### src/rtl/lsu_mem_ctrl.sv
// lsu_mem_ctrl: RV32 load/store unit front-end driving a single-port word-wide data memory.
// Optional feature macro: LSU_MISALIGN_TRAP_EN (when defined, misaligned halfword/word accesses fault).
// Ports:
//   Clk_Core, Rst_Core_N           core clock, asynchronous active-low reset
//   Req_Valid/Req_Ready            request handshake (Ready only in IDLE)
//   Req_Write/Req_Funct3           store flag and RV32 funct3
//   Req_Addr/Req_Wdata             byte address, right-aligned store data
//   Rsp_Valid/Rsp_Rdata/Rsp_Err    one-cycle response strobe, formatted load data, access fault
//   Read_Ctrl/Write_Ctrl           memory read strobe, byte write enables (ACCESS only)
//   Mem_Data_Address/Mem_Data_Write word address and lane-replicated store data
//   Mem_Data_Read                  memory read data, valid the cycle after Read_Ctrl
module lsu_mem_ctrl #(
    parameter int MEM_SIZE = 16384
) (
    input  logic        Clk_Core,
    input  logic        Rst_Core_N,
    input  logic        Req_Valid,
    output logic        Req_Ready,
    input  logic        Req_Write,
    input  logic [2:0]  Req_Funct3,
    input  logic [31:0] Req_Addr,
    input  logic [31:0] Req_Wdata,
    output logic        Rsp_Valid,
    output logic [31:0] Rsp_Rdata,
    output logic        Rsp_Err,
    output logic        Read_Ctrl,
    output logic [3:0]  Write_Ctrl,
    output logic [31:0] Mem_Data_Address,
    output logic [31:0] Mem_Data_Write,
    input  logic [31:0] Mem_Data_Read
);
    localparam logic [1:0] IDLE   = 2'd0;
    localparam logic [1:0] ACCESS = 2'd1;
    localparam logic [1:0] RESP   = 2'd2;
    localparam logic [31:0] MEM_LIMIT = 32'(MEM_SIZE);

    logic [1:0]  state;
    logic        wr;
    logic [2:0]  f3;
    logic [31:0] addr;
    logic [31:0] wdata;
    logic        illegal;
    logic        oob;
    logic        misalign;
    logic        fault;
    logic [3:0]  mask;
    logic [7:0]  ld_byte;
    logic [15:0] ld_half;
    logic [31:0] ld_data;

    always_ff @(posedge Clk_Core or negedge Rst_Core_N) begin
        if (!Rst_Core_N) begin
            state <= IDLE;
            wr    <= 1'b0;
            f3    <= 3'b000;
            addr  <= 32'h0;
            wdata <= 32'h0;
        end else begin
            state <= state == IDLE ? (Req_Valid ? ACCESS : IDLE) : state == ACCESS ? RESP : IDLE;
            if (state == IDLE && Req_Valid) begin
                wr    <= Req_Write;
                f3    <= Req_Funct3;
                addr  <= Req_Addr;
                wdata <= Req_Wdata;
            end
        end
    end

    // Fault is derived from the captured request, so it stays stable through ACCESS and RESP.
    always_comb begin
        illegal = wr ? (f3 > 3'b010) : (f3 == 3'b011 || f3[2:1] == 2'b11);
        oob     = {2'b00, addr[31:2]} >= MEM_LIMIT;
`ifdef LSU_MISALIGN_TRAP_EN
        misalign = (f3[1:0] == 2'b01 && addr[0]) || (f3[1:0] == 2'b10 && addr[1:0] != 2'b00);
`else
        misalign = 1'b0;
`endif
        fault = illegal | oob | misalign;
        mask  = f3[1:0] == 2'b00 ? 4'b0001 << addr[1:0] :
                f3[1:0] == 2'b01 ? (addr[1] ? 4'b1100 : 4'b0011) : 4'b1111;
    end

    // Address and store data come straight from the request registers, so they
    // appear in ACCESS, hold afterwards and clear with reset.
    assign Mem_Data_Address = {addr[31:2], 2'b00};
    assign Mem_Data_Write   = f3[1:0] == 2'b00 ? {4{wdata[7:0]}} :
                              f3[1:0] == 2'b01 ? {2{wdata[15:0]}} : wdata;

    // Strobes decode from state so an asynchronous reset drops them immediately.
    assign Read_Ctrl  = state == ACCESS && !wr && !fault;
    assign Write_Ctrl = (state == ACCESS && wr && !fault) ? mask : 4'b0000;

    always_comb begin
        ld_byte = Mem_Data_Read[{addr[1:0], 3'b000} +: 8];
        ld_half = addr[1] ? Mem_Data_Read[31:16] : Mem_Data_Read[15:0];
        ld_data = f3[1:0] == 2'b00 ? {{24{ld_byte[7] & ~f3[2]}}, ld_byte} :
                  f3[1:0] == 2'b01 ? {{16{ld_half[15] & ~f3[2]}}, ld_half} : Mem_Data_Read;
    end

    assign Req_Ready = state == IDLE;
    assign Rsp_Valid = state == RESP;
    assign Rsp_Err   = state == RESP && fault;
    assign Rsp_Rdata = (state == RESP && !wr && !fault) ? ld_data : 32'h0;
endmodule

### config.mk
export PLATFORM = ihp-sg13g2
export DESIGN_NAME = lsu_mem_ctrl
export DESIGN_NICKNAME = d
export VERILOG_FILES = /design/src/rtl/lsu_mem_ctrl.sv
export SDC_FILE = /design/constraint.sdc
export NUM_CORES = 1
export LEC_CHECK = 0
export BUFFER_PORTS_ARGS = -buffer_cell sg13g2_buf_2
export CAP_MARGIN = 10
export CORE_ASPECT_RATIO = 0.6
export CORE_MARGIN = 25
export CORE_UTILIZATION = 37
export DETAILED_ROUTE_END_ITERATION = 8
export PLACE_DENSITY = 0.68
export SLEW_MARGIN = 20
export SYNTH_ARGS = -nofsm -noshare
export SYNTH_HDL_FRONTEND = slang
export SYNTH_SLANG_ARGS = --single-unit
### constraint.sdc
create_clock -name Clk_Core -period 2.4 [get_ports Clk_Core]
set_input_delay 0.24 -clock Clk_Core [delete_from_list [all_inputs] [get_ports Clk_Core]]
set_output_delay 0.24 -clock Clk_Core [all_outputs]
set_load 0.05 [all_outputs]
==> results of run 1 <==
==> metrics by stage <==
| step | area [um^2] | utilization [%] |
|---|---|---|
| 2_1_floorplan | 7690 | - |
| 3_3_place_gp | 9150 | 45.1 |
| 3_5_place_dp | 9150 | 45.1 |
| 4_1_cts | 9950 | 49.0 |
| 5_1_grt | 9950 | 49.0 |
| 6_report | 9950 | 49.0 |
==> power by group through the flow <==
stage | sequential [W] | clock, W | combinational, W
6_report | 0.00210 | 0.00143 | 0.00169
5_1_grt | 0.00213 | 0.00151 | 0.00179
4_1_cts | 0.00210 | 0.00145 | 0.00169
3_5_place_dp | 0.00211 | 0 | 0.00169
3_3_place_gp | 0.00210 | 0 | 0.00167
2_1_floorplan | 0.00204 | 0 | 0.00131
==> worst max-delay path, stage by stage (launching register included) <==
cell      delay (ps)
dfrbpq_1         200
nor4_2           180
and4_1           270
nand3_1          400
buf_1            260
nor3_1           140
buf_2            180
==> layout make-up <==
class / count / area share (%)
clock buffers: 17 / 7.53
clock inverters: 10 / 0.547
multi-input cells: 271 / 34.6
inverters: 10 / 0.547
flip-flops and latches: 70 / 34.5
tie cells: 2 / 0.146
repair buffers: 253 / 22.2
==> worst paths after layout <==
| kind | startpoint | end | slack, ps | depth (start not counted) |
|---|---|---|---|---|
| worst min register to register | state[1] | state[1] | 310 | 1 |
| worst max-delay path | addr[20] | Rsp_Rdata[4] | 230 | 6 |
| worst min-delay path | Req_Addr[27] | addr[27] | 140 | 2 |
| max in group asynchronous | Rst_Core_N | f3[1] | 1530 | 4 |
| worst max register to register | state[1] | wdata[9] | 980 | 6 |
| min in group asynchronous | Rst_Core_N | wdata[17] | 190 | 1 |
==> layer usage <==
layer / wire [um] / track usage [%] / vias to the layer above
Metal2: 10400 / 16.3 / 1796
Metal5: 43 / 0.0550 / -
Metal3: 11300 / 14.0 / 82
Metal1: - / - / 1899
Metal4: 346 / 0.0345 / 4
==> cell families after synthesis <==
kind of cell	Yosys count
other cells	1
buf+inv	87
mux	98
flops	70
compound gates	75
simple gates	98
==> cells in the final DEF (no fill, tap or decap), types with 3 or more instances in the layout <==
master and count:
inv_1 20, o21ai_1 27, nor2b_1 11, dfrbpq_1 70, buf_2 207, nand2b_1 6, nor3_1 5, nor2_1 17
nand2_1 39, nand3_1 4, mux2_1 97, nand3b_1 3, a21oi_2 10, a21oi_1 26, buf_1 46, buf_16 16
a221oi_1 9
==> sequential cells by signal, indices dropped and copies added (netlist names) <==
signal	flops
wdata	32
f3	3
state	2
addr	32
wr	1
==> flow_summary.ini, run 1 <==
[outcome]
outcome = finished, violations left
violations = max-fanout violations

[global_routing]
overflow = 0
grt_pass1_wl_um = 31700
gr-usage-all-layers_pct = 7.56
grt_pass1_vias = 4117
grt_max_degree = 17
antenna_found_initial = 0

[die]
initial_utilization_pct = 37.8
tap_cells = 0
die_width_um = 236
fp.dieH_um = 162
row_count = 29
core-area_um2 = 20300
die-area_um2 = 38100
ioPinCount = 207

[layout]
seqCellArea_um2 = 3430
instances_no_fill = 633
nets = 728
area_delta_synth_final_pct = 29.6
antenna_cells = 0
drive_gt1_share_pct = 37.6
nFillCells = 1116
multi_input_area_um2 = 3440

[placement]
dpl_worst_slack_ps = 580
gp_congestion = 0.594
hpwl_um = 18500
io_buffers = 204
dp_cells = 606

[clocking]
cts_root_buf = buf_8
cts_tree = done
cts.sinks = 70
cts.clk_slew.worst_paths_ps = 30
cts_buffers = 17
holdBufCountCts = 0
cts.path.max_buffers = 2
cts_resized = 0
clkLatencyLatePin_ps = 300
cts_max_level = 4
cts_post_setup_buffers_inserted = 0

[synth]
synth_ff_type = dfrbpq_1
ys_types = 32
yosys.area_share.simple_pct = 11.1
ys_warn_count = 1
netlist_instances = 429
syn_avg_cell_area_um2 = 17.9
synth_comb_area_leader = multiplexers
synth_top_area_cell = dfrbpq_1
synth_commonest_cells = mux2_1 (97), dfrbpq_1 (70), buf_1 (52)
synth_most_common_cell = mux2_1
netlist.area_leader.share_pct = 44.6
synth_area_leaders = dfrbpq_1 (45%), mux2_1 (23%), buf_1 (4.9%), nand2_1 (3.7%), o21ai_1 (3.2%)
muxShareOfSynthArea_pct = 23.4
ys_seq_area_share_pct = 44.6
synth_xor_area_share_pct = 0
synth_compound_area_share_pct = 10.3
synth-seq-cells = 70
syn_area_um2 = 7680

[setup_path]
cp_max_fo = 8
critPathCaptureType = output port
worstSetupStartpointType = flip-flop
crit_required_ps = 2160
criticalPathCategory = flip-flop to output port
crit_arrival_ps = 1930

[routing]
via_per_inst = 5.97
num_vias = 3781
antenna_left = 0
drt_iter0_markers = 225
drcViolationCount = 0
wl_per_cell_um = 34.9
first_pass_iters = 4
wirelength_um = 22100

[timing]
period_needed_ps = 2170
drv_slew = 0
setup_slack_ps = 234
maxSlewHeadroom_pct = 78.6
setup_viol = 0
drv_fanout = 1
period_share_pct = 90.2
timing.fmax_mhz = 462
finClkSkew_ps = 5.42
rsz0062_at_grt = no
tightest_slew_ps = 538
finalSetupTns_ps = 0
worst_hold_slack_ps = 136
final_hold_viol_count = 0

[pwr]
p_int_w = 0.00358
comb_power_share_pct = 32.4
seq_power_share_pct = 40.2
swShare_pct = 31.4
power_frac_clock_pct = 27.4
switchingPower_w = 0.00164
peakVddDrop_uv = 3990
design_power_total_w = 0.00522
power_density_nw_per_um2 = 524
p_leak_nw = 735

[hold_path]
hold_class = input pin to flip-flop

[job]
max_cap_violations = 0
Note: power is estimated with default switching activity, not from simulation.
==> run 2: changes to the inputs <==
Settings changed: ABC_AREA set to 1, GPL_TIMING_DRIVEN set to 0, PLACE_DENSITY 0.68 to 0.67.
==> run 2 against run 1 <==
The run still ends with max-fanout violations unresolved. Critical path depth increased by 6. Wire length increased by 14%. Flip-flop and latch count unchanged. Worst hold slack worse by 9.6 ps. Clock-buffer cell count unchanged. Worst setup slack got worse by 89 ps. Cell area up 12%. Synthesized cell count increased by 26%. Global-route usage is 0.68 points higher. Final cell count is 29% higher. Via count grew 15%. Power up 2.1%.
==> flow_summary.ini, run 2 <==
[placement]
dpl_worst_slack_ps = 377
hpwl_um = 21500
dpl_cell_area_um2 = 10200
gp_congestion = 0.571
io_buffers = 204

[global_routing]
grt_max_degree = 17
overflow = 0
gr-usage-all-layers_pct = 8.24
grt_pass1_vias = 4722
grt_pass1_wl_um = 35700
antenna_found_initial = 0

[clocking]
cts_root_buf = buf_8
cts_max_level = 4
clkLatencyLatePin_ps = 290
cts.path.max_buffers = 2
cts_buffers = 17
cts.clk_slew.worst_paths_ps = 30
cts.sinks = 70
cts_tree = done

[pwr]
swShare_pct = 31.8
peakVddDrop_uv = 5650
p_int_w = 0.00363
p_leak_nw = 693
comb_power_share_pct = 34.8
power_density_nw_per_um2 = 478
power_frac_clock_pct = 26.7
seq_power_share_pct = 38.5
switchingPower_w = 0.00169

[synth]
netlist_instances = 539
synth_most_common_cell = nand2_1
syn_avg_cell_area_um2 = 15.0
synth_commonest_cells = nand2_1 (90), dfrbpq_1 (70), mux2_1 (63)
netlist.area_leader.share_pct = 42.3
ys_seq_area_share_pct = 42.3
synth_area_leaders = dfrbpq_1 (42%), mux2_1 (14%), nand2_1 (8.1%), nor2_2 (5.2%), o21ai_1 (4.7%)
ys_warn_count = 1
syn_area_um2 = 8110
synth_top_area_cell = dfrbpq_1
synth_ff_type = dfrbpq_1
ys_types = 27
synth-seq-cells = 70

[outcome]
outcome = finished, violations left
violations = max-fanout violations

[setup_path]
critPathCaptureType = output port
cp_max_fo = 8
crit_required_ps = 2160
criticalPathCategory = flip-flop to output port
regToRegSetupSlack_ps = 1080
crit_arrival_ps = 2010
worstSetupStartpointType = flip-flop

[layout]
drive_gt1_share_pct = 37.4
layout_commonest_cell = buf_2
final_util_pct = 53.3
nets = 914
area_delta_synth_final_pct = 37.4
antenna_cells = 0
reg.largest.list = addr: 32 flops, wdata: 32 flops, f3: 3 flops
final_cell_mix = buf_2 (215), buf_1 (92), nand2_1 (90)
finish.instance_area_um2 = 11100

[die]
core-area_um2 = 20900
tap_cells = 0
row_count = 29
die-area_um2 = 39700
die_width_um = 241
fp.dieH_um = 165
initial_utilization_pct = 38.8
ioPinCount = 207

[timing]
timing.fmax_mhz = 443
drv_slew = 0
setup_slack_ps = 145
tightest_slew_ps = 298
finClkSkew_ps = 4.46
finalSetupTns_ps = 0
setup_viol = 0
period_needed_ps = 2250
maxSlewHeadroom_pct = 88.1
period_share_pct = 94.0
worst_hold_slack_ps = 126
drv_fanout = 1
final_hold_viol_count = 0

[routing]
first_pass_iters = 4
num_vias = 4330
antenna_left = 0
drt_iter0_markers = 208
wl_per_cell_um = 30.7
drcViolationCount = 0
wirelength_um = 25100
via_per_inst = 5.29

[hold_path]
hold_class = input pin to flip-flop

[job]
max_cap_violations = 0
[run 2: cell type report]
type	count	area [um^2]
clock buffers	17	749
plain buffers	70	720
inverters	36	218
tie cells	2	14.5
fillers	1217	9750
flip-flops and latches	70	3430
repair buffers	252	2220
multi-input cells	362	3730
clock inverters	10	54.4
[run 2: worst paths after layout]
| check | to | from | depth (start not counted) |
|---|---|---|---|
| max | Rsp_Rdata[30] | f3[1] | 12 |
| min reg2reg | wdata[15] | wdata[15] | 2 |
| min in group asynchronous | wdata[2] | Rst_Core_N | 2 |
| min | wdata[11] | Req_Wdata[11] | 3 |
| max reg2reg | addr[29] | state[0] | 7 |
| max in group asynchronous | wdata[5] | Rst_Core_N | 4 |
[run 2: stage by stage]
stage | cells | total power (W)
floorplan | 540 | 0.00332
global placement | 744 | 0.00383
detailed placement | 783 | 0.00391
CTS | 810 | 0.00535
global route | 819 | 0.00556
finish | 819 | 0.00533
[run 2: timing repair]
| item | in CTS | in global routing |
|---|---|---|
| hold buffers | 0 | 0 |
| hold endpoints to repair | 0 | 0 |
| resized for setup | 0 | 2 |
| endpoints found under the setup margin | 0 | 23 |
| setup buffers | 0 | 9 |
[run 2: cell families (layout without fill, tap and decap cells)]
logic type      after synthesis  in the layout  synth area share, %
compound gates               62             62                 7.12
buf+inv                     106            385                 11.6
flops                        70             70                 42.3
mux                          63             63                 14.1
other cells                   1              2               0.0895
simple gates                237            237                 24.8
[run 2: power by group through the flow]
| stage | clock network [W] | registers, W | logic, W |
|---|---|---|---|
| after detailed placement | 0 | 0.00206 | 0.00185 |
| after CTS | 0.00144 | 0.00205 | 0.00185 |
| after global placement | 0 | 0.00205 | 0.00178 |
| after global routing | 0.00149 | 0.00208 | 0.00199 |
| after floorplan | 0 | 0.00202 | 0.00130 |
| final | 0.00142 | 0.00205 | 0.00185 |
[run 2: critical path, cell delays in order, from the launching register on]
cell,delay (ps)
dfrbpq_1,200
buf_16,90
buf_1,180
nor2_1,100
buf_4,110
buf_1,200
nand2_2,140
buf_4,110
buf_1,160
o21ai_1,160
nor2_2,80
nor2_2,50
buf_2,150
[run 2: metal layers]
metal   wire length (um)  track usage (%)  part of all wire [%]
Metal2             13500             19.7                    54
Metal3             11400             13.9                    45
Metal4               231                0                  0.92
Metal5                 0                0                     0
==> run 3: changes to the inputs <==
Settings changed: RECOVER_POWER set to 100, SETUP_SLACK_MARGIN set to 0.1.
==> run 3 against run 2 <==
The run still ends with max-fanout violations unresolved. Combinational power fell by 4%. Core utilization is 1.2 points lower. Sequential share of layout area increased by 0.71 points. Die area did not move. Clock skew is essentially flat. Highest routed layer is now Metal5.
==> flow_summary.ini, run 3 (same netlist as run 2, synthesis figures left out) <==
[placement]
io_buffers = 204
gp_congestion = 0.571
hpwl_um = 21500

[clocking]
cts_tree = done
cts_buffers = 17
cts_root_buf = buf_8
clkLatencyLatePin_ps = 290
cts.sinks = 70
cts_max_level = 4
cts.path.max_buffers = 2
cts.clk_slew.worst_paths_ps = 30

[layout]
antenna_cells = 0
nets = 907
nFillCells = 1268
drive_gt1_share_pct = 26.1
area_delta_synth_final_pct = 34.3
final_cell_mix = buf_1 (178), buf_2 (124), nand2_1 (91)
reg.largest.list = addr: 32 flops, wdata: 32 flops, f3: 3 flops
layout_commonest_cell = buf_1

[setup_path]
criticalPathCategory = flip-flop to output port
regToRegSetupSlack_ps = 1020
crit_arrival_ps = 1980
worstSetupStartpointType = flip-flop
cp_max_fo = 8
crit_required_ps = 2160
ff2ff_path_depth = 7
critPathCaptureType = output port

[timing]
final_hold_viol_count = 0
rsz0062_at_grt = no
timing.fmax_mhz = 450
period_share_pct = 92.6
tightest_slew_ps = 297
drv_slew = 0
period_needed_ps = 2220
setup_viol = 0
drv_fanout = 1
maxSlewHeadroom_pct = 88.2
finalSetupTns_ps = 0
finClkSkew_ps = 4.83

[routing]
antenna_left = 0
drcViolationCount = 0
drt_iter0_markers = 213
via_per_inst = 5.28
wirelength_um = 24900
wl_per_cell_um = 30.7
first_pass_iters = 4
num_vias = 4291

[die]
initial_utilization_pct = 38.8
ioPinCount = 207
die-area_um2 = 39700
die_width_um = 241
core-area_um2 = 20900
tap_cells = 0
row_count = 29
fp.dieH_um = 165

[global_routing]
grt_busiest_layer = Metal2
metal4_usage_pct = 0
gr-usage-metal2_pct = 19.8
grt_max_degree = 17
grt_pass1_vias = 4725
overflow = 0
antenna_found_initial = 0
use_metal3_pct = 14.0
grt_pass1_wl_um = 35800
gr-usage-all-layers_pct = 8.27

[pwr]
p_int_w = 0.00356
seq_power_share_pct = 39.1
design_power_total_w = 0.00524
peakVddDrop_uv = 6490
power_density_nw_per_um2 = 482
power_frac_clock_pct = 27.1
swShare_pct = 32.1
comb_power_share_pct = 33.8
switchingPower_w = 0.00168
p_leak_nw = 694

[outcome]
violations = max-fanout violations
outcome = finished, violations left

[hold_path]
hold_depth = 3
hold_class = input pin to flip-flop

[job]
max_cap_violations = 0
==> run 3: routing by layer <==
metal / vias up / part of all wire, % / wire (um)
Metal1: 2284 / - / -
Metal2: 1950 / 53 / 13200
Metal3: 54 / 45 / 11300
Metal4: 3 / 1.3 / 333
Metal5: - / 0.22 / 56
==> run 3: repair_timing <==
item	in CTS	in global routing
setup buffers	2	0
pin swaps	2	1
resized for setup	1	5
endpoints found under the setup margin	18	27
hold endpoints to repair	0	0
hold buffers	0	0
cloned	0	0
==> run 3: cell type report <==
class / instances / area, um^2 / area share [%]
tie cells: 2 / 14.5 / 0.133
clock inverters: 10 / 54.4 / 0.500
flip-flops and latches: 70 / 3430 / 31.5
inverters: 36 / 218 / 2.00
repair buffers: 245 / 2000 / 18.4
clock buffers: 17 / 749 / 6.88
plain buffers: 70 / 691 / 6.35
multi-input cells: 362 / 3730 / 34.3
==> run 3: worst paths after layout <==
path,endpoint,from
min in group asynchronous,wdata[2],Rst_Core_N
worst max-delay path,Rsp_Rdata[9],f3[1]
worst min-delay path,wdata[12],Req_Wdata[12]
worst max register to register,addr[29],state[0]
worst min register to register,state[1],state[0]
max in group asynchronous,wdata[5],Rst_Core_N
==> run 3: power by group through the flow <==
stage / logic (W) / clock network (W) / registers, W
global placement: 0.00178 / 0 / 0.00205
floorplan: 0.00130 / 0 / 0.00202
finish: 0.00177 / 0.00142 / 0.00205
detailed placement: 0.00185 / 0 / 0.00206
global route: 0.00191 / 0.00149 / 0.00208
CTS: 0.00186 / 0.00144 / 0.00205
==> run 3: critical path, stage by stage (launching register included) <==
cell,delay (ps)
dfrbpq_1,200
buf_16,90
buf_1,180
inv_8,60
nand2_2,80
buf_4,90
buf_1,150
nor3_2,230
buf_8,140
buf_2,150
nor2b_2,60
nor2_2,50
buf_1,220
==> run 3: stage by stage <==
stage	worst slack [ps]	area, um^2	utilization, %	hold WS [ps]	std cells
6_report	176	10900	52.1	125	812
5_1_grt	54.3	10900	52.1	111	812
4_1_cts	111	11100	53.0	111	812
3_5_place_dp	377	10200	49.1	303	783
3_3_place_gp	990	9960	47.7	293	744
2_1_floorplan	912	8110	-	281	540
